**src/rtl/digit_serial_adder_pkg.sv**
```systemverilog
// Shared definitions for digit_serial_adder: FSM state encoding and
// elaboration-time parameter helpers.
package digit_serial_adder_pkg;

   typedef enum logic [1:0] {
      IDLE = 2'd0,
      RUN  = 2'd1,
      DONE = 2'd2
   } state_t;

   // Legal when CHUNK is 1..WIDTH and divides WIDTH exactly.
   function automatic bit cfg_ok(int unsigned width, int unsigned chunk);
      return (chunk >= 1) && (chunk <= width) && ((width % chunk) == 0);
   endfunction

   function automatic int unsigned cnt_width(int unsigned n);
      return (n <= 1) ? 1 : $clog2(n);
   endfunction

endpackage

```
**src/rtl/digit_serial_adder_chunk_adder.sv**
```systemverilog
// CHUNK-bit ripple-carry slice built from single-bit full-adder cells.
// c_msb is the carry into the top cell, used for signed overflow.
module chunk_adder #(
   parameter int unsigned CHUNK = 4
) (
   input  logic [CHUNK-1:0] x,
   input  logic [CHUNK-1:0] y,
   input  logic             ci,
   output logic [CHUNK-1:0] s,
   output logic             co,
   output logic             c_msb
);

   logic [CHUNK:0] c;

   assign c[0] = ci;

   for (genvar i = 0; i < CHUNK; i++) begin : g_fa
      assign s[i]   = x[i] ^ y[i] ^ c[i];
      assign c[i+1] = (x[i] & y[i]) | (c[i] & (x[i] ^ y[i]));
   end

   assign co    = c[CHUNK];
   assign c_msb = c[CHUNK-1];

endmodule

```
**src/rtl/digit_serial_adder.sv**
```systemverilog
// Multi-cycle adder: WIDTH-bit operands added CHUNK bits per clock.
// Define SUB_EN to add the sub port (A + ~B + 1 per operation).
module digit_serial_adder
   import digit_serial_adder_pkg::*;
#(
   parameter int unsigned WIDTH = 16,
   parameter int unsigned CHUNK = 4
) (
   input  logic             clk,
   input  logic             rst,
   input  logic             start,
   input  logic [WIDTH-1:0] a,
   input  logic [WIDTH-1:0] b,
   input  logic             cin,
`ifdef SUB_EN
   input  logic             sub,
`endif
   output logic             busy,
   output logic             done,
   output logic [WIDTH-1:0] sum,
   output logic             cout,
   output logic             ovf
);

   localparam int unsigned N  = WIDTH / CHUNK;
   localparam int unsigned CW = cnt_width(N);
   localparam logic [CW-1:0] LAST = CW'(N - 1);

   if (!cfg_ok(WIDTH, CHUNK)) begin : g_bad_cfg
      $error("digit_serial_adder: WIDTH must be a non-zero multiple of CHUNK");
   end

   state_t           state_q, state_d;
   logic [CW-1:0]    cnt_q;
   logic [WIDTH-1:0] a_sh, b_sh;
   logic             carry_q;
   logic             load, step, finish;

   logic [WIDTH-1:0] b_in;
   logic             carry_in;

`ifdef SUB_EN
   assign b_in     = sub ? ~b : b;
   assign carry_in = sub ? 1'b1 : cin;
`else
   assign b_in     = b;
   assign carry_in = cin;
`endif

   logic [CHUNK-1:0] ch_s;
   logic             ch_co, ch_cmsb;
   logic [WIDTH-1:0] r_next;

   chunk_adder #(.CHUNK(CHUNK)) u_chunk (
      .x     (a_sh[CHUNK-1:0]),
      .y     (b_sh[CHUNK-1:0]),
      .ci    (carry_q),
      .s     (ch_s),
      .co    (ch_co),
      .c_msb (ch_cmsb)
   );

   // Partial results enter from the top; only the WIDTH-CHUNK bits still
   // needed by later chunks are kept, so the single-chunk case has no store.
   if (N > 1) begin : g_acc
      logic [WIDTH-CHUNK-1:0] acc;
      always_ff @(posedge clk or posedge rst) begin
         if (rst)       acc <= '0;
         else if (step) acc <= r_next[WIDTH-1:CHUNK];
      end
      assign r_next = {ch_s, acc};
   end else begin : g_noacc
      assign r_next = ch_s;
   end

   always_comb begin
      state_d = state_q;
      load    = 1'b0;
      step    = 1'b0;
      finish  = 1'b0;
      case (state_q)
         IDLE: begin
            if (start) begin
               load    = 1'b1;
               state_d = RUN;
            end
         end
         RUN: begin
            step = 1'b1;
            if (cnt_q == LAST) begin
               finish  = 1'b1;
               state_d = DONE;
            end
         end
         DONE: begin
            if (start) begin
               load    = 1'b1;
               state_d = RUN;
            end else begin
               state_d = IDLE;
            end
         end
         default: state_d = IDLE;
      endcase
   end

   always_ff @(posedge clk or posedge rst) begin
      if (rst) begin
         state_q <= IDLE;
         cnt_q   <= '0;
         a_sh    <= '0;
         b_sh    <= '0;
         carry_q <= 1'b0;
         sum     <= '0;
         cout    <= 1'b0;
         ovf     <= 1'b0;
      end else begin
         state_q <= state_d;
         if (load) begin
            cnt_q   <= '0;
            a_sh    <= a;
            b_sh    <= b_in;
            carry_q <= carry_in;
         end else if (step) begin
            cnt_q   <= cnt_q + 1'b1;
            a_sh    <= a_sh >> CHUNK;
            b_sh    <= b_sh >> CHUNK;
            carry_q <= ch_co;
         end
         if (finish) begin
            sum  <= r_next;
            cout <= ch_co;
            ovf  <= ch_co ^ ch_cmsb;
         end
      end
   end

   assign busy = (state_q == RUN);
   assign done = (state_q == DONE);

endmodule

```
**config.mk**
```make
export PLATFORM = ihp-sg13g2
export DESIGN_NAME = digit_serial_adder
export DESIGN_NICKNAME = d
export VERILOG_FILES = /design/src/rtl/digit_serial_adder_pkg.sv /design/src/rtl/digit_serial_adder_chunk_adder.sv /design/src/rtl/digit_serial_adder.sv
export SDC_FILE = /design/constraint.sdc
export NUM_CORES = 1
export LEC_CHECK = 0
export BUFFER_PORTS_ARGS = -buffer_cell sg13g2_buf_4
export CAP_MARGIN = 25
export CELL_PAD_IN_SITES_DETAIL_PLACEMENT = 1
export CELL_PAD_IN_SITES_GLOBAL_PLACEMENT = 1
export CORE_MARGIN = 20
export CORE_UTILIZATION = 48
export CTS_CLUSTER_SIZE = 6
export DETAILED_ROUTE_END_ITERATION = 7
export HOLD_SLACK_MARGIN = 0.05
export PLACE_DENSITY_LB_ADDON = 0.1
export SYNTH_ARGS = -nofsm -noshare
export SYNTH_HDL_FRONTEND = slang
export SYNTH_SLANG_ARGS = --single-unit
```
**constraint.sdc**
```tcl
create_clock -name clk -period 3.9 [get_ports clk]
set_clock_uncertainty 0.15 [all_clocks]
set_input_delay 0 -clock clk [delete_from_list [all_inputs] [get_ports clk]]
set_output_delay 0 -clock clk [all_outputs]
set_load 0.02 [all_outputs]
```
**ihp-sg13g2_excerpts/config.mk**
```make
# Excerpt of ihp-sg13g2/config.mk
# The design's config.mk overrides what is set with ?=.
export DONT_USE_CELLS += \
sg13g2_lgcp_1 \
sg13g2_sighold \
sg13g2_slgcp_1 \
sg13g2_dfrbp_2
export MIN_ROUTING_LAYER    ?= Metal2
export MAX_ROUTING_LAYER    ?= Metal5
```
**ihp-sg13g2_excerpts/tech.lef**
```lef
# Excerpt of ihp-sg13g2/lef/sg13g2_tech.lef
LAYER Metal2
  TYPE ROUTING ;
  DIRECTION VERTICAL ;
  PITCH 0.48 ;
  WIDTH 0.20 ;
END Metal2
LAYER Metal3
  TYPE ROUTING ;
  DIRECTION HORIZONTAL ;
  PITCH 0.42 ;
  WIDTH 0.20 ;
END Metal3
LAYER Metal4
  TYPE ROUTING ;
  DIRECTION VERTICAL ;
  PITCH 0.48 ;
  WIDTH 0.20 ;
END Metal4
LAYER Metal5
  TYPE ROUTING ;
  DIRECTION HORIZONTAL ;
  PITCH 0.42 ;
  WIDTH 0.20 ;
END Metal5
# Excerpt of ihp-sg13g2/lef/sg13g2_stdcell.lef
SITE CoreSite
  CLASS CORE ;
  SIZE 0.48 BY 3.78 ;
END CoreSite
```
**ihp-sg13g2_excerpts/setRC.tcl**
```tcl
# Excerpt of ihp-sg13g2/setRC.tcl
# Resistance in kohm and capacitance in pF, per um of wire. Final timing uses extracted values instead.
set_layer_rc -layer Metal2 -resistance 2.53519E-03 -capacitance 1.69121E-04
set_layer_rc -layer Metal3 -resistance 1.54329E-03 -capacitance 1.82832E-04
set_layer_rc -layer Metal4 -resistance 6.31424E-04 -capacitance 1.66454E-04
set_layer_rc -layer Metal5 -resistance 6.84051E-04 -capacitance 8.57431E-05
set_wire_rc -signal -resistance 2.07259E-03 -capacitance 1.73072E-04
set_wire_rc -clock -resistance 2.48603E-03 -capacitance 1.44812E-04
```
**ihp-sg13g2_excerpts/cells.lib**
```liberty
/* Parts of the Liberty data used for synthesis and timing (excerpt, values as in the source).
   Cells: for some kinds of gate, the type with the most total area after synthesis of the first
   run. Some cells of the worst setup path after synthesis of the first run are included. Some of
   that path's arcs have their delay table, with only the index points near the path's slews and
   loads. Where several tables fit an arc's edges, the slowest sets its delay; tables that set no
   delay on this path are left out. The other tables are samples, cut to their first index points.
   Everything else is left out. */
/* ihp-sg13g2/lib/sg13g2_stdcell_typ_1p20V_25C.lib */
library (sg13g2_stdcell_typ_1p20V_25C) {
  delay_model : table_lookup;
  capacitive_load_unit (1,pf);
  leakage_power_unit : "1pW";
  time_unit : "1ns";
  voltage_unit : "1V";
  nom_temperature : 25;
  nom_voltage : 1.2;
  operating_conditions (sg13g2_stdcell_typ_1p20V_25C) {
    process : 1;
    temperature : 25;
    voltage : 1.2;
  }
  power_lut_template (POWER_7x7ds1) {
    variable_1 : input_transition_time;
    variable_2 : total_output_net_capacitance;
  }
  lu_table_template (TIMING_DELAY_7x7ds1) {
    variable_1 : input_net_transition;
    variable_2 : total_output_net_capacitance;
  }
  power_lut_template (passive_POWER_7x1ds1) {
    variable_1 : input_transition_time;
  }
  cell (sg13g2_a21o_2) {
    area : 14.5152;
    pin (X) {
      direction : "output";
      function : "((A1*A2)+B1)";
      timing () {
        related_pin : "A1";
        timing_sense : positive_unate;
        timing_type : combinational;
        when : "!B1";
        cell_rise (TIMING_DELAY_7x7ds1) {
          index_1 ("0.0966, 0.174, 0.3294");
          index_2 ("0.001, 0.0468");
          values ( \
            "0.124011, 0.201969", \
            "0.15128, 0.230672", \
            "0.191153, 0.274413" \
          );
        }
      }
    }
    pin (A1) {
      direction : "input";
      capacitance : 0.00289873;
      rise_capacitance : 0.00286464;
      fall_capacitance : 0.00293283;
    }
    pin (A2) {
      direction : "input";
      capacitance : 0.00289238;
      rise_capacitance : 0.00291945;
      fall_capacitance : 0.00286531;
    }
    pin (B1) {
      direction : "input";
      capacitance : 0.00274853;
      rise_capacitance : 0.00279527;
      fall_capacitance : 0.00270179;
    }
  }
  cell (sg13g2_a21oi_2) {
    area : 14.5152;
    pin (Y) {
      direction : "output";
      function : "!((A1*A2)+B1)";
      timing () {
        related_pin : "A2";
        timing_sense : negative_unate;
        timing_type : combinational;
        cell_fall (TIMING_DELAY_7x7ds1) {
          index_1 ("0.0186, 0.0966, 0.174");
          index_2 ("0.001, 0.0468");
          values ( \
            "0.0407251, 0.137925", \
            "0.0687005, 0.175312", \
            "0.0866366, 0.20758" \
          );
        }
      }
    }
    pin (A1) {
      direction : "input";
      capacitance : 0.00581304;
      rise_capacitance : 0.00575811;
      fall_capacitance : 0.00586796;
    }
    pin (A2) {
      direction : "input";
      capacitance : 0.00608028;
      rise_capacitance : 0.00617136;
      fall_capacitance : 0.0059892;
    }
    pin (B1) {
      direction : "input";
      capacitance : 0.00564011;
      rise_capacitance : 0.00578165;
      fall_capacitance : 0.00549856;
    }
  }
  cell (sg13g2_and4_1) {
    area : 14.5152;
    pin (X) {
      direction : "output";
      function : "(A*B*C*D)";
      timing () {
        related_pin : "D";
        timing_sense : positive_unate;
        timing_type : combinational;
        cell_rise (TIMING_DELAY_7x7ds1) {
          index_1 ("0.0186, 0.0966");
          index_2 ("0.001, 0.0234");
          values ( \
            "0.139669, 0.222515", \
            "0.167619, 0.250848" \
          );
        }
      }
    }
    pin (A) {
      direction : "input";
      capacitance : 0.00236977;
      rise_capacitance : 0.0023564;
      fall_capacitance : 0.00238314;
    }
    pin (B) {
      direction : "input";
      capacitance : 0.00249579;
      rise_capacitance : 0.00253026;
      fall_capacitance : 0.00246131;
    }
    pin (C) {
      direction : "input";
      capacitance : 0.00249119;
      rise_capacitance : 0.00253497;
      fall_capacitance : 0.00244741;
    }
    pin (D) {
      direction : "input";
      capacitance : 0.00249915;
      rise_capacitance : 0.00255237;
      fall_capacitance : 0.00244592;
    }
  }
  cell (sg13g2_dfrbpq_1) {
    area : 48.9888;
    cell_leakage_power : 510.516;
    pin (Q) {
      direction : "output";
      function : "IQ";
      timing () {
        related_pin : "CLK";
        timing_sense : non_unate;
        timing_type : rising_edge;
        cell_rise (TIMING_DELAY_7x7ds1) {
          index_1 ("0.0186, 0.0966, 0.174");
          index_2 ("0.001, 0.0234, 0.039");
          values ( \
            "0.156312, 0.221556, 0.264872", \
            "0.193883, 0.259702, 0.303134", \
            "0.219552, 0.28525, 0.328671" \
          );
        }
      }
    }
    pin (CLK) {
      direction : "input";
      capacitance : 0.00276968;
      rise_capacitance : 0.00296935;
      fall_capacitance : 0.00253673;
      internal_power () {
        rise_power (passive_POWER_7x1ds1) {
          index_1 ("0.0186, 0.0966");
          values ( \
            "0.0110468, 0.0106605" \
          );
        }
      }
    }
    pin (D) {
      direction : "input";
      capacitance : 0.00141962;
      rise_capacitance : 0.00140953;
      fall_capacitance : 0.00142972;
    }
    pin (RESET_B) {
      direction : "input";
      capacitance : 0.00508666;
      rise_capacitance : 0.00509659;
      fall_capacitance : 0.00507838;
    }
    ff (IQ,IQN) {
      clear : "RESET_B'";
      clocked_on : "CLK";
      next_state : "D";
    }
  }
  cell (sg13g2_mux2_1) {
    area : 18.144;
    cell_leakage_power : 246.339;
    pin (X) {
      direction : "output";
      function : "(!S*A0)+(S*A1)";
    }
    pin (A0) {
      direction : "input";
      capacitance : 0.00278055;
      rise_capacitance : 0.00282301;
      fall_capacitance : 0.00273808;
    }
    pin (A1) {
      direction : "input";
      capacitance : 0.00288461;
      rise_capacitance : 0.0029269;
      fall_capacitance : 0.00284232;
    }
    pin (S) {
      direction : "input";
      capacitance : 0.00505031;
      rise_capacitance : 0.00509659;
      fall_capacitance : 0.00500403;
    }
  }
  cell (sg13g2_nand2_1) {
    area : 7.2576;
    cell_leakage_power : 81.2456;
    pin (Y) {
      direction : "output";
      function : "!(A*B)";
      internal_power () {
        related_pin : "B";
        rise_power (POWER_7x7ds1) {
          index_1 ("0.0186, 0.0966, 0.174");
          index_2 ("0.001, 0.0234");
          values ( \
            "0.00191815, 0.00206323", \
            "0.00176814, 0.00192937", \
            "0.00188254, 0.00186873" \
          );
        }
      }
    }
    pin (A) {
      direction : "input";
      capacitance : 0.00288593;
      rise_capacitance : 0.00292764;
      fall_capacitance : 0.00284422;
    }
    pin (B) {
      direction : "input";
      capacitance : 0.00297812;
      rise_capacitance : 0.00309603;
      fall_capacitance : 0.0028602;
    }
  }
  cell (sg13g2_o21ai_1) {
    area : 9.072;
    pin (Y) {
      direction : "output";
      function : "!((A1+A2)*B1)";
      timing () {
        related_pin : "A1";
        timing_sense : negative_unate;
        timing_type : combinational;
        cell_rise (TIMING_DELAY_7x7ds1) {
          index_1 ("0.0186, 0.0966, 0.174");
          index_2 ("0.001, 0.0234, 0.039");
          values ( \
            "0.0668415, 0.223627, 0.330984", \
            "0.0953483, 0.256032, 0.363672", \
            "0.113884, 0.283765, 0.391799" \
          );
        }
      }
    }
    pin (A1) {
      direction : "input";
      capacitance : 0.00337155;
      rise_capacitance : 0.00346418;
      fall_capacitance : 0.00327892;
    }
    pin (A2) {
      direction : "input";
      capacitance : 0.0033406;
      rise_capacitance : 0.00352754;
      fall_capacitance : 0.00315366;
    }
    pin (B1) {
      direction : "input";
      capacitance : 0.00320963;
      rise_capacitance : 0.00329962;
      fall_capacitance : 0.00311964;
    }
  }
  cell (sg13g2_or4_1) {
    area : 14.5152;
    pin (X) {
      direction : "output";
      function : "(A+B+C+D)";
      timing () {
        related_pin : "C";
        timing_sense : positive_unate;
        timing_type : combinational;
        cell_rise (TIMING_DELAY_7x7ds1) {
          index_1 ("0.0186, 0.0966, 0.174");
          index_2 ("0.001, 0.0234");
          values ( \
            "0.0632132, 0.130249", \
            "0.102769, 0.170499", \
            "0.128953, 0.197958" \
          );
        }
      }
    }
    pin (A) {
      direction : "input";
      capacitance : 0.00258785;
      rise_capacitance : 0.00260102;
      fall_capacitance : 0.00257468;
    }
    pin (B) {
      direction : "input";
      capacitance : 0.00249715;
      rise_capacitance : 0.00253225;
      fall_capacitance : 0.00246206;
    }
    pin (C) {
      direction : "input";
      capacitance : 0.00246439;
      rise_capacitance : 0.00251537;
      fall_capacitance : 0.00241342;
    }
    pin (D) {
      direction : "input";
      capacitance : 0.00238229;
      rise_capacitance : 0.00248657;
      fall_capacitance : 0.00227801;
    }
  }
}
```
---- Yosys cells after proc, flatten, opt, wreduce, memory -nomap -nowiden ----
Index checks and enable logic that the tools add are counted.
Widths: inputs -> output; s select.
storage, ports and cells
  flip-flop bits (word level) ............. 67
  output and inout bits ................... 20
cells by class
  bitwise logic cells ..................... 21
  reduce and logical (&&, ||, !) cells .... 4
  add/sub/neg operators ................... 1
  muxes and demuxes ....................... 17
  equality and inequality tests ........... 5
operators with widths
  operator             number
  $mux 16              4
  $xor 1x1->1          9
  $and 1x1->1          8
  $mux 1               8
  $mux 2               4
  $pmux 2 s3           1
  $eq 2x2->1 const B   2
  $or 1x1->1           4
  $add 2x1->2 const B  1
  $eq 2x1->1 const B   1
  $logic_not 2->1      1
  $ne 2x1->1 const B   1
  $ne 2x2->1 const B   1
  $reduce_and 2->1     1
  $reduce_bool 2->1    1
  $reduce_or 2->1      1

---- Depth between registers and ports, before layout ----
Gate-level depths: netlist of the first run.
  depth in word-level cells ............... 11
  mapped depth ............................ 8

---- Cells and area by module ----
Synthesis of the first run repeated with hierarchy kept, for this count alone.
unflattened totals
  cells, all modules ...................... 257
  area, all modules ....................... 5,418.9 sq um
by module, submodules not included
  module              area each (sq um)  seq. area each (sq um)  instances  cells an instance
  digit_serial_adder  5,088.7            3,282.2                 1          226
  chunk_adder         330.1              0.0                     1          31

---- Worst setup path after synthesis of the first run ----
OpenSTA, ideal clock, no wires.
  path kind ............................... register -> register
  from .................................... reg a_sh[0]
  to ...................................... reg cout
  clock period less this slack ............ 1.127 ns
  arrival time ............................ 0.861 ns
  buffers on the path ..................... 0
  setup time .............................. 0.116 ns
  setup slack ............................. 2.773 ns
  stages on the path, launching flop included .. 6
  data required time ...................... 3.634 ns
  cells stage by stage .................... dfrbpq_1 > a21oi_2 > o21ai_1 > a21o_2 > and4_1 > or4_1
on the way
  word-level cells in the longest chain between the ends .. 9
  elaborated cells between the ends (all ways) .. 10
  those cells by class .................... bitwise: 10
ends and longest elaborated chain
  element                 line                                  source
  start, declared         digit_serial_adder.sv:35              logic [WIDTH-1:0] a_sh, b_sh;
  start signal, assigned  digit_serial_adder.sv:126             a_sh <= a_sh >> CHUNK;
  $xor 1x1->1             digit_serial_adder_chunk_adder.sv:20  assign c[i+1] = (x[i] & y[i]) | (c[i] & (x[i] ^ y[i]));
  $and 1x1->1             digit_serial_adder_chunk_adder.sv:20
  $or 1x1->1 *            digit_serial_adder_chunk_adder.sv:20
  $and 1x1->1 *           digit_serial_adder_chunk_adder.sv:20
  $or 1x1->1 *            digit_serial_adder_chunk_adder.sv:20
  $and 1x1->1 *           digit_serial_adder_chunk_adder.sv:20
  $or 1x1->1 *            digit_serial_adder_chunk_adder.sv:20
  $and 1x1->1 *           digit_serial_adder_chunk_adder.sv:20
  $or 1x1->1 *            digit_serial_adder_chunk_adder.sv:20
  end signal, assigned    digit_serial_adder.sv:132             cout <= ch_co;
  end, declared           digit_serial_adder.sv:21              output logic cout,
Every way passes the cells marked *; elsewhere a longest branch is shown, timed or not.
A chain may end at the register's enable or synchronous reset.

---- Worst setup path after layout of the first run ----
  from .................................... reg state_q[1]
  to ...................................... reg a_sh[3]
on the way
  word-level cells in the longest chain between the ends .. 4
  elaborated cells between the ends (all ways) .. 8
  those cells by class .................... eq/ne: 2; mux: 3; reduce/logical: 3
ends and longest elaborated chain
  element                                               line                       source
  start, declared                                       digit_serial_adder.sv:33   state_t state_q, state_d;
  start signal, assigned                                digit_serial_adder.sv:118  state_q <= state_d;
  $eq 2x2->1 / $logic_not 2->1 (equally long branches)  digit_serial_adder.sv:81   case (state_q)
  $reduce_or 2->1 (no source line)                      n/a
  $mux 1                                                n/a
  $mux 16 / $reduce_bool 2->1 (equally long branches)   n/a
Parallel ways exist; a longest one is shown, timed or not.

---- Cells and area after synthesis of the first run, for the excerpt's cell types ----
cells by type
  library cell      number  area (sq um)
  dfrbpq_1          67      3,282.2
  nand2_1           60      435.5
  mux2_1            22      399.2
  o21ai_1           10      90.7
  a21o_2            2       29.0
  and4_1            2       29.0
  a21oi_2           1       14.5
  or4_1             1       14.5
  other types (20)  94      920.5
  total             259     5,215.2

---- Cell delays on the worst setup path before layout of the first run ----
OpenSTA, ideal clock, no wires.
launch
  path kind ............................... register -> register
  clock arrival at the launching flip-flop .. 0.0000 ns
arc by arc
  library cell  arc     edge in and out  input slew (ns)  fanout  load capacitance (pF)  cell delay (ns)  arrival at the output (ns)
  dfrbpq_1      CLK->Q  rise->rise       0.0000           4       0.0172                 0.1944           0.1944
  a21oi_2       A2->Y   rise->fall       0.0793           2       0.0064                 0.0747           0.2692
  o21ai_1       A1->Y   fall->rise       0.0486           5       0.0150                 0.1765           0.4456
  a21o_2        A1->X   rise->rise       0.1823           6       0.0176                 0.1823           0.6279
  and4_1        D->X    rise->rise       0.0570           1       0.0025                 0.1591           0.7870
  or4_1         C->X    rise->rise       0.0377           1       0.0014                 0.0741           0.8611
at the end point
  arrival time ............................ 0.8611 ns
  data required time ...................... 3.6339 ns
  setup slack ............................. 2.7728 ns

==> out/metrics.csv, run 1 <==
stage,metric,value,unit
timing,slew_headroom,0.895,
yosys,synth.most_common_cell,dfrbpq_1,
worst_setup_path,critPathArrivalTime,2.08,ns
timing,drv_fanout,1,
floorplanning,start_util,0.512,
run_status,status,finished with violations,
worst_setup_path,end_kind,register,
timing,max_freq,495,MHz
clock_network,cts_root_buffer,buf_4,
drt,ant_nets,0,
final_layout,drive_gt1_frac,0.198,
drt,drcViolationCount,0,
worst_setup_path,worstSetupStartpointType,register,
hold_path,holdPathEnd,b_sh[7],
worst_setup_path,reg2reg_depth,8,
yosys,synth_comb_area_leader,simple AND/OR/NAND/NOR gates,
clock_network,cts_inserted_buffers,17,
timing,hold_viol,0,
yosys,synth_top_area_share,0.629,
clock_network,clock-sinks,67,
yosys,synth_mux_area_frac,0.0765,
yosys,netlist_area,5220,sq um
worst_setup_path,slowest_stage,dlygate4sd3_1,
place,io_buffer_count,55,
final_layout,final_cells,400,
drt,wl_metal4,509,um
final_layout,nFillCells,577,
final_layout,diodes,0,
yosys,synth_commonest_cells,"dfrbpq_1, nand2_1, a22oi_1",
drt,drt_wl_total,12800,um
timing,slew_violations,0,
yosys,ys_types,28,
hold_path,hold_path_class,in -> reg,
yosys,yosys_register_bits,67,
worst_setup_path,r2r-start,state_q[1],
timing,worst_slew_pin_slew,0.264,ns
timing,min_period,2.02,ns
grt,antenna_found_initial,0,
drt,vias_per_cell,6.26,
pwr,ir_drop,3850,uV
yosys,synth_largest_area_cell,dfrbpq_1,
final_layout,syn_to_final_growth,39.1,%
place,gp_congestion,0.513,
worst_setup_path,reg2reg_to,a_sh[3],
yosys,syn_inst,259,
place,dp_hpwl,7240,um
worst_setup_path,critPathKind,reg -> reg,
drt,wl_metal2,7120,um
drt,dr_wl_metal3,5140,um
yosys,synthFlopType,dfrbpq_1,
drt,wl_per_cell,31.9,um
timing,setup_viol,0,
timing,finalCritPeriodShare,0.518,
drt,num_vias,2505,
run_status,violations,max-fanout violations,
floorplanning,die-area,20800,sq um
worst_setup_path,cp.required,3.96,ns
worst_setup_path,r2r_slack,1.88,ns
flow_run,cap_violations,0,
grt,track_usage,0.0860,
clock_network,clk_latency,0.33,ns
yosys,synth_compound_area_frac,0.100,
clock_network,h-tree-depth,4,
yosys,synthXorXnorAreaFrac,0.0250,
floorplanning,die_h,144,um
floorplanning,ios,56,
grt,grt_pass1_vias,2729,
yosys,seq_area_frac_synth,0.629,
floorplanning,die_w,144,um
yosys,yosys.area_share.simple,0.133,
clock_network,clockBufferDepth,2,
worst_setup_path,crit_chain,nand2b_2 > inv_4 > buf_1 > buf_1 > a22oi_1 > dlygate4sd3_1 > nand2_1 > dlygate4sd3_1,
timing,fin_setup_tns,0,ns
floorplanning,core,10200,sq um
clock_network,cts_tree,done,
clock_network,clk_pin_slew,0.03,ns
final_layout,final_nets,425,
yosys,avgSynthCellArea,20.1,sq um
grt,grt_pass1_wl,19900,um
pwr,leakage,206,nW
pwr,powerDensity,404,nW/um^2
yosys,synth_nets,295,
drt,drtIter0Drc,189,
timing,rsz0062_at_grt,false,
yosys,ys_warn_count,1,
hold_path,hp-start,b[7],
grt,grt_start_max_net_pins,17,
place,dp.cells,327,
drt,drtPass1Iterations,4,
yosys,synth_area_leaders,"dfrbpq_1, nand2_1, mux2_1",
floorplanning,rows,26,
worst_setup_path,cp_max_fo,8,
hold_path,hold_depth,4,
worst_setup_path,crit_path_max_incr_delay,0.40,ns
floorplanning,taps,0,
grt,grt_overflow,0,
[critical path: cells and delay by family (launching register included)]
family	cells	cell delay [ns]
buf+inv	5	1.27
simple gates	2	0.21
flops	1	0.17
compound gates	1	0.11
[cell usage in the layout (no fill, tap or decap), types with 2 or more instances in the layout]
master | synthesis | routed
a21o_2 | 2 | 2
a21oi_1 | 3 | 3
a22oi_1 | 32 | 32
and2_1 | 2 | 2
and4_1 | 2 | 2
buf_1 | 10 | 27
buf_4 | 2 | 56
buf_8 | 0 | 16
dfrbpq_1 | 67 | 67
dlygate4sd3_1 | 0 | 43
inv_1 | 9 | 22
mux2_1 | 22 | 22
nand2_1 | 60 | 60
nand3_1 | 5 | 5
nand4_1 | 2 | 2
nor2_1 | 8 | 8
nor2b_1 | 2 | 2
o21ai_1 | 10 | 10
or2_1 | 2 | 2
xnor2_1 | 7 | 7
xor2_1 | 2 | 2
[cells by family after synthesis]
| group | count (synthesis) |
|---|---|
| compound gates | 49 |
| buf+inv | 25 |
| xor+xnor | 9 |
| flops | 67 |
| mux | 22 |
| simple gates | 87 |
[cell type report]
cell class                      count  area [sq um]  area share
Clock buffer                       17           392      0.0540
Clock inverter                     13          70.8     0.00975
Inverter                           11          67.1     0.00925
Multi-Input combinational cell    167          1750       0.241
Sequential cell                    67          3280       0.452
Timing Repair Buffer              125          1700       0.234
[sequential cells by signal, summed over array words and instances (netlist names)]
register,cells
a_sh,16
b_sh,16
sum,16
g_acc.acc,12
cnt_q,2
state_q,2
carry_q,1
cout,1
ovf,1
[through the flow]
step | total power [mW] | worst slack, ns | util | hold WS (ns) | area (sq um)
after global routing | 3.08 | 1.75 | 0.712 | 0.0792 | 7260
after floorplan | 2.00 | 2.37 | - | -0.0271 | 5220
final | 2.93 | 1.88 | 0.712 | 0.0981 | 7260
after CTS | 2.88 | 1.88 | 0.712 | 0.0741 | 7260
after global placement | 2.25 | 2.35 | 0.598 | 0.0388 | 6090
after detailed placement | 2.28 | 2.29 | 0.598 | 0.0480 | 6090
[routing by layer]
| metal | vias to the layer above | GRT usage | share of wire |
|---|---|---|---|
| Metal5 | - | 0 | 0 |
| Metal4 | 0 | 0.00351 | 0.040 |
| Metal3 | 79 | 0.118 | 0.40 |
| Metal2 | 1206 | 0.238 | 0.56 |
| Metal1 | 1220 | - | - |
[worst max-delay path by stage]
stage                           to       start  slack, ns  depth (start not counted)
after detailed placement  b_sh[15]  state_q[1]       2.29                          9
after global routing       a_sh[3]  state_q[1]       1.75                          8
final                      a_sh[3]  state_q[1]       1.88                          8
after CTS                  a_sh[3]  state_q[1]       1.88                          8
after floorplan            a_sh[0]         rst       2.37                          1
after global placement      sum[0]         rst       2.35                          6
[power by group]
group,total (mW),internal [mW],switching [mW]
clock network,0.528,0.319,0.209
registers,1.51,1.37,0.146
logic,0.891,0.432,0.459
total,2.93,2.12,0.814
[what timing repair did]
action / in CTS / in global routing
gates resized for setup: 0 / 0
setup buffers: 0 / 0
hold endpoints to repair: 40 / 0
hold buffers: 43 / 0
(Power assumes the default switching activity.)
==> run 2: changes to the inputs <==
--- a/config.mk
+++ b/config.mk
@@ -10,7 +10,7 @@
 export CELL_PAD_IN_SITES_DETAIL_PLACEMENT = 1
 export CELL_PAD_IN_SITES_GLOBAL_PLACEMENT = 1
 export CORE_MARGIN = 20
-export CORE_UTILIZATION = 48
+export CORE_UTILIZATION = 45
 export CTS_CLUSTER_SIZE = 6
 export DETAILED_ROUTE_END_ITERATION = 7
 export HOLD_SLACK_MARGIN = 0.05
==> constraint.sdc (replaced) <==
create_clock -name clk -period 1.9 [get_ports clk]
set_clock_uncertainty 0.15 [all_clocks]
set_input_delay 0 -clock clk [delete_from_list [all_inputs] [get_ports clk]]
set_output_delay 0 -clock clk [all_outputs]
set_load 0.02 [all_outputs]
==> run 2 against run 1 <==
Compared with the run above:
- global-route usage is 1.4 points lower
- utilization decreased by 4.8 points
- register-to-register slack worse by 1.6 ns
- cell area about the same
- the flow still finishes with violations (max-fanout violations)
- hold slack got worse by 0.041 ns
- flip-flop and latch count is the same
- fmax up 24%
- die area rose by 4.8%
- power is 100% higher
==> out/metrics.csv, run 2 (synthesis gave the netlist of run 1 again) <==
stage,metric,value,unit,change
drt,wl_metal2,6250,um,-12%
drt,drtPass1Iterations,4,,unchanged
drt,dr_wl_metal3,4300,um,-16%
final_layout,drive_gt1_frac,0.196,,-0.00147
worst_setup_path,crit_chain,nand2b_2 > inv_4 > buf_1 > nor2_2 > buf_1 > a22oi_1 > dlygate4sd3_1 > inv_1,,
pwr,leakage,255,nW,+24%
run_status,status,finished with violations,,
worst_setup_path,worstSetupStartpointType,register,,
worst_setup_path,crit_buf_inv,5,,unchanged
timing,worst_slew_pin_slew,0.305,ns,+0.0405 ns
worst_setup_path,slowest_stage,dlygate4sd3_1,,
drt,wl_per_cell,26.5,um,-17%
floorplanning,die_w,148,um,+2.4%
worst_setup_path,endpoint,a_sh[12],,
grt,grt_start_max_net_pins,17,,unchanged
worst_setup_path,worstSetupStartpoint,state_q[1],,
floorplanning,die-area,21800,sq um,+4.8%
hold_path,hp-start,start,,
flow_run,cap_violations,0,,unchanged
drt,wl_metal4,114,um,-78%
place,gp_congestion,0.508,,-0.86%
clock_network,cts_inserted_buffers,17,,unchanged
final_layout,syn_to_final_growth,39.2,%,about the same
timing,finalCritPeriodShare,0.855,,+0.337
grt,antenna_found_initial,0,,unchanged
timing,slew_headroom,0.879,,-0.0161
hold_path,hold_depth,5,,+1
final_layout,mostFrequentLayoutCells,"dfrbpq_1, nand2_1, buf_4",,
clock_network,clk_latency,0.33,ns,about the same
worst_setup_path,cp_max_fo,7,,-1
grt,grt_pass1_wl,17200,um,-14%
timing,max_freq,616,MHz,+24%
drt,vias_per_cell,5.76,,-8.0%
floorplanning,taps,0,,unchanged
timing,hold_viol,0,,unchanged
drt,drt_wl_total,10700,um,-16%
worst_setup_path,cp.depth,8,,unchanged
worst_setup_path,cpMostUsedCell,buf_1,,
worst_setup_path,critPathKind,reg -> reg,,
floorplanning,ios,56,,unchanged
worst_setup_path,crit_family,buffers and inverters,,
clock_network,clockBufferDepth,2,,unchanged
grt,track_usage,0.0715,,-0.0145
pwr,p_total,5.86,mW,+100%
place,io_buffer_count,55,,unchanged
timing,slew_violations,0,,unchanged
timing,min_period,1.62,ns,-0.396 ns
drt,num_vias,2321,,-7.3%
grt,grt_pass1_vias,2558,,-6.3%
floorplanning,rows,27,,+3.8%
hold_path,hold_path_class,in -> reg,,
clock_network,cts_root_buffer,buf_4,,
run_status,violations,max-fanout violations,,
timing,drv_fanout,1,,unchanged
final_layout,reg_top3,"a_sh: 16 flops, b_sh: 16 flops, sum: 16 flops",,
floorplanning,start_util,0.477,,-0.0344
worst_setup_path,critPathArrivalTime,1.69,ns,-0.39 ns
timing,rsz0062_at_grt,false,,
clock_network,cts_tree,done,,
timing,fin_setup_tns,0,ns,unchanged
drt,drcViolationCount,0,,unchanged
floorplanning,core,10900,sq um,+7.2%
final_layout,final_nets,428,,+0.71%
worst_setup_path,crit_path_max_incr_delay,0.40,ns,about the same
drt,ant_nets,0,,unchanged
clock_network,h-tree-depth,4,,unchanged
floorplanning,die_h,148,um,+2.4%
timing,setup_viol,0,,unchanged
worst_setup_path,r2r-start,state_q[1],,
drt,highest_layer,Metal4,,
place,dp_hpwl,7110,um,-1.7%
worst_setup_path,r2r_slack,0.28,ns,-1.60 ns
worst_setup_path,reg2reg_depth,8,,unchanged
pwr,ir_drop,5480,uV,+42%
pwr,powerDensity,808,nW/um^2,+100%
clock_network,clk_pin_slew,0.03,ns,about the same
drt,drtIter0Drc,145,,-23%
clock_network,cts.repair.resized,0,,unchanged
worst_setup_path,end_kind,register,,
grt,grt_overflow,0,,unchanged
final_layout,diodes,0,,unchanged
worst_setup_path,reg2reg_to,a_sh[12],,
clock_network,clock-sinks,67,,unchanged
final_layout,mostFrequentLayoutCell,dfrbpq_1,,
worst_setup_path,cp.required,1.97,ns,-1.99 ns
[run 2: cell count changes in the layout (fill, tap and decap cells not counted), sizes merged]
cell / change
buf: +5
dlygate4sd3: -2
[run 2: worst min-delay path by stage]
stage | endpoint | slack [ns]
after floorplan | a_sh[0] | -0.03
after global placement | a_sh[12] | 0.04
after detailed placement | b_sh[10] | 0.05
after CTS | cnt_q[1] | 0.06
after global routing | b_sh[9] | 0.07
final | cnt_q[1] | 0.06
[run 2: routing by layer]
metal / track usage / vias up
Metal5: 0 / -
Metal4: 0 / 0
Metal3: 0.0991 / 25
Metal2: 0.200 / 1060
Metal1: - / 1236
[run 2: final cells by class]
type                    count  area (sq um)
clock buffers              17           392
clock inverters            13          70.8
fillers                   640          3670
inverters                  11          67.1
multi-input cells         167          1750
flip-flops and latches     67          3280
repair buffers            128          1700
[run 2: through the flow]
stage,cells,setup slack [ns],util,hold WS (ns),instance area [sq um]
global placement,332,0.639,0.561,0.0404,6130
global route,403,0.148,0.665,0.0731,7260
detailed placement,332,0.565,0.561,0.0470,6130
finish,403,0.276,0.665,0.0573,7260
floorplan,259,0.371,-,-0.0271,5220
CTS,403,0.279,0.665,0.0590,7260
[run 2: tightest hold or removal path, cell delays in order]
cell     delay [ns]
buf_4          0.06
nor2b_1        0.08
buf_1          0.15
buf_1          0.13
nor2_1         0.06
[run 2: report_power, final]
group | internal (mW) | switching [mW] | total (mW)
registers | 2.81 | 0.276 | 3.08
logic | 0.876 | 0.854 | 1.73
clock network | 0.654 | 0.397 | 1.05
[run 2: repair_timing]
action	CTS	global route
setup buffers	0	0
endpoints found under the hold margin	40	0
hold buffers	41	0
==> run 3: changes to the inputs <==
--- a/config.mk
+++ b/config.mk
@@ -9,11 +9,11 @@
 export CAP_MARGIN = 25
 export CELL_PAD_IN_SITES_DETAIL_PLACEMENT = 1
 export CELL_PAD_IN_SITES_GLOBAL_PLACEMENT = 1
+export CORE_ASPECT_RATIO = 1.75
 export CORE_MARGIN = 20
-export CORE_UTILIZATION = 45
+export CORE_UTILIZATION = 41
 export CTS_CLUSTER_SIZE = 6
 export DETAILED_ROUTE_END_ITERATION = 7
-export HOLD_SLACK_MARGIN = 0.05
 export PLACE_DENSITY_LB_ADDON = 0.1
 export SYNTH_ARGS = -nofsm -noshare
 export SYNTH_HDL_FRONTEND = slang
==> constraint.sdc (replaced) <==
create_clock -name clk -period 1.4 [get_ports clk]
set_clock_uncertainty 0.15 [all_clocks]
set_input_delay 0 -clock clk [delete_from_list [all_inputs] [get_ports clk]]
set_output_delay 0 -clock clk [all_outputs]
set_load 0.02 [all_outputs]
==> run 3 against run 2 <==
Compared with the run above:
- the run still ends with max-fanout violations unresolved
- sequential share of layout area fell by 2.0 points
- utilization fell by 4.3 points
- die area increased by 8.7%
- via count down 1.1%
- cell area increased by 4.5%
- fmax rose by 28%
- flip-flop and latch count unchanged
- non-clock buffer count is the same
- global-route usage is 0.45 points lower
- cell count did not move
- largest cell class unchanged
- critical endpoint is now b_sh[0]
==> out/metrics.csv, run 3 (synthesis gave the netlist of run 1 again) <==
stage,metric,value,unit,change
worst_setup_path,worstSetupStartpointType,register,,
pwr,powerDensity,1170,nW/um^2,+44%
clock_network,cts.repair.resized,0,,unchanged
clock_network,cts-hold-fix-buffers,35,,-15%
timing,rsz0062_at_grt,false,,
worst_setup_path,cpMostUsedCell,buf_1,,
grt,grt_start_max_net_pins,17,,unchanged
pwr,p_int,6.66,mW,+54%
pwr,pwr-share-comb,0.257,,-0.038
place,io_buffer_count,55,,unchanged
run_status,status,finished with violations,,
pwr,p_sw_frac,0.247,,-0.0128
worst_setup_path,crit_buf_inv,3,,-2
worst_setup_path,reg2reg_depth,6,,-2
grt,grt_pass1_vias,2514,,-1.7%
place,pre_cts_slack,0.149,ns,-0.416 ns
timing,slew_violations,0,,unchanged
pwr,seqPwrFrac,0.471,,-0.055
flow_run,cap_violations,0,,unchanged
pwr,leakage,327,nW,+28%
final_layout,drive_gt1_frac,0.216,,+0.0199
final_layout,finalInstanceArea,7590,sq um,+4.5%
floorplanning,ios,56,,unchanged
clock_network,cts_tree,done,,
clock_network,postCtsSetupBuffers,0,,unchanged
worst_setup_path,crit_path_max_incr_delay,0.23,ns,-0.17 ns
final_layout,diodes,0,,unchanged
clock_network,clk_latency,0.29,ns,-0.04 ns
final_layout,mostFrequentLayoutCell,dfrbpq_1,,
timing,drv_fanout,1,,unchanged
pwr,p_total,8.86,mW,+51%
drt,vias_per_cell,5.69,,-1.1%
drt,drt_wl_total,10700,um,+0.64%
floorplanning,start_util,0.427,,-0.0500
run_status,violations,max-fanout violations,,
final_layout,final_nets,428,,unchanged
place,gp_congestion,0.517,,+1.6%
floorplanning,die_h,189,um,+28%
floorplanning,core,12200,sq um,+12%
grt,grt_overflow,0,,unchanged
timing,worst_slew_pin_slew,0.235,ns,-0.0700 ns
timing,max_freq,789,MHz,+28%
floorplanning,die_w,125,um,-15%
timing,min_period,1.27,ns,-0.357 ns
floorplanning,rows,38,,+41%
clock_network,clk_pin_slew,0.03,ns,about the same
worst_setup_path,critPathArrivalTime,1.29,ns,-0.40 ns
grt,track_usage,0.0670,,-0.00455
floorplanning,taps,0,,unchanged
worst_setup_path,slowest_stage,buf_1,,
worst_setup_path,cp.required,1.42,ns,-0.55 ns
pwr,power_switching,2.19,mW,+44%
clock_network,cts_root_buffer,buf_8,,
timing,slew_headroom,0.906,,+0.0279
grt,antenna_found_initial,0,,unchanged
timing,finalCritPeriodShare,0.905,,+0.0500
clock_network,clockBufferDepth,2,,unchanged
clock_network,clock-sinks,67,,unchanged
worst_setup_path,crit_chain,nand2b_2 > inv_4 > buf_1 > buf_1 > a22oi_1 > nand2_1,,
place,postPlaceCellArea,6200,sq um,+1.1%
worst_setup_path,crit_family,buffers and inverters,,
floorplanning,die-area,23700,sq um,+8.7%
clock_network,h-tree-depth,4,,unchanged
worst_setup_path,cp.depth,6,,-2
timing,hold_slack,0.129,ns,+0.0721 ns
drt,num_vias,2295,,-1.1%
drt,wl_per_cell,26.6,um,+0.64%
place,dp_hpwl,7670,um,+7.8%
timing,fin_setup_tns,0,ns,unchanged
drt,drtPass1Iterations,4,,unchanged
hold_path,hold_path_class,in -> reg,,
final_layout,mostFrequentLayoutCells,"dfrbpq_1, nand2_1, buf_4",,
final_layout,syn_to_final_growth,45.5,%,
drt,drcViolationCount,0,,unchanged
drt,ant_nets,0,,unchanged
worst_setup_path,cp_max_fo,8,,+1
pwr,clkPwrFrac,0.273,,+0.094
hold_path,hold_depth,4,,-1
grt,grt_pass1_wl,16900,um,-1.6%
timing,setup_viol,0,,unchanged
timing,final.setup.worst_slack,0.133,ns,-0.143 ns
timing,hold_viol,0,,unchanged
drt,drtIter0Drc,72,,-50%
final_layout,reg_top3,"a_sh: 16 flops, b_sh: 16 flops, sum: 16 flops",,
pwr,ir_drop,24200,uV,+340%
worst_setup_path,critPathKind,reg -> reg,,
clock_network,cts_inserted_buffers,17,,unchanged
worst_setup_path,end_kind,register,,
-- run 3: changes by cell type in the layout (fill, tap and decap cells not counted), sizes merged --
cell / before / now
dlygate4sd3: 41 / 35
buf: 104 / 110
-- run 3: per-stage QoR --
stage / std cells / utilization
2_1_floorplan: 259 / -
3_3_place_gp: 337 / 0.507
3_5_place_dp: 338 / 0.508
4_1_cts: 403 / 0.622
5_1_grt: 403 / 0.622
6_report: 403 / 0.622
-- run 3: path summary, 6_finish.rpt --
check                        endpoint  slack [ns]        from
setup / recovery              b_sh[0]        0.13  state_q[1]
hold / removal               b_sh[12]        0.13       b[12]
setup reg to reg              b_sh[0]        0.13  state_q[1]
hold reg to reg               sum[14]        0.13     sum[14]
max in group asynchronous     a_sh[4]        0.34         rst
min in group asynchronous  state_q[1]        0.20         rst
-- run 3: power groups by stage --
stage	Sequential (mW)	Clock, mW	Combinational, mW
final	4.17	2.41	2.27
after CTS	4.18	2.46	2.29
after floorplan	4.22	0	1.34
after detailed placement	4.20	0	2.21
after global placement	4.18	0	2.16
after global routing	4.24	2.54	2.53
-- run 3: routing by layer --
layer / track usage / wire, um / up-vias
Metal1: - / - / 1235
Metal2: 0.190 / 6660 / 1050
Metal3: 0.0903 / 4040 / 10
Metal4: 0.000196 / 37 / 0
Metal5: 0 / 0 / -
-- run 3: area by class of cell --
cell class                      instances  area (sq um)
Inverter                               11          68.9
Timing Repair Buffer                  128          1670
Fill cell                             705          4620
Sequential cell                        67          3280
Multi-Input combinational cell        167          1750
Clock inverter                         13          70.8
Clock buffer                           17           749
-- run 3: worst min-delay path, delay by kind of cell --
family                 cells  cell delay (ns)
AO/OA/AOI/OAI              1             0.07
buffers and inverters      3             0.46
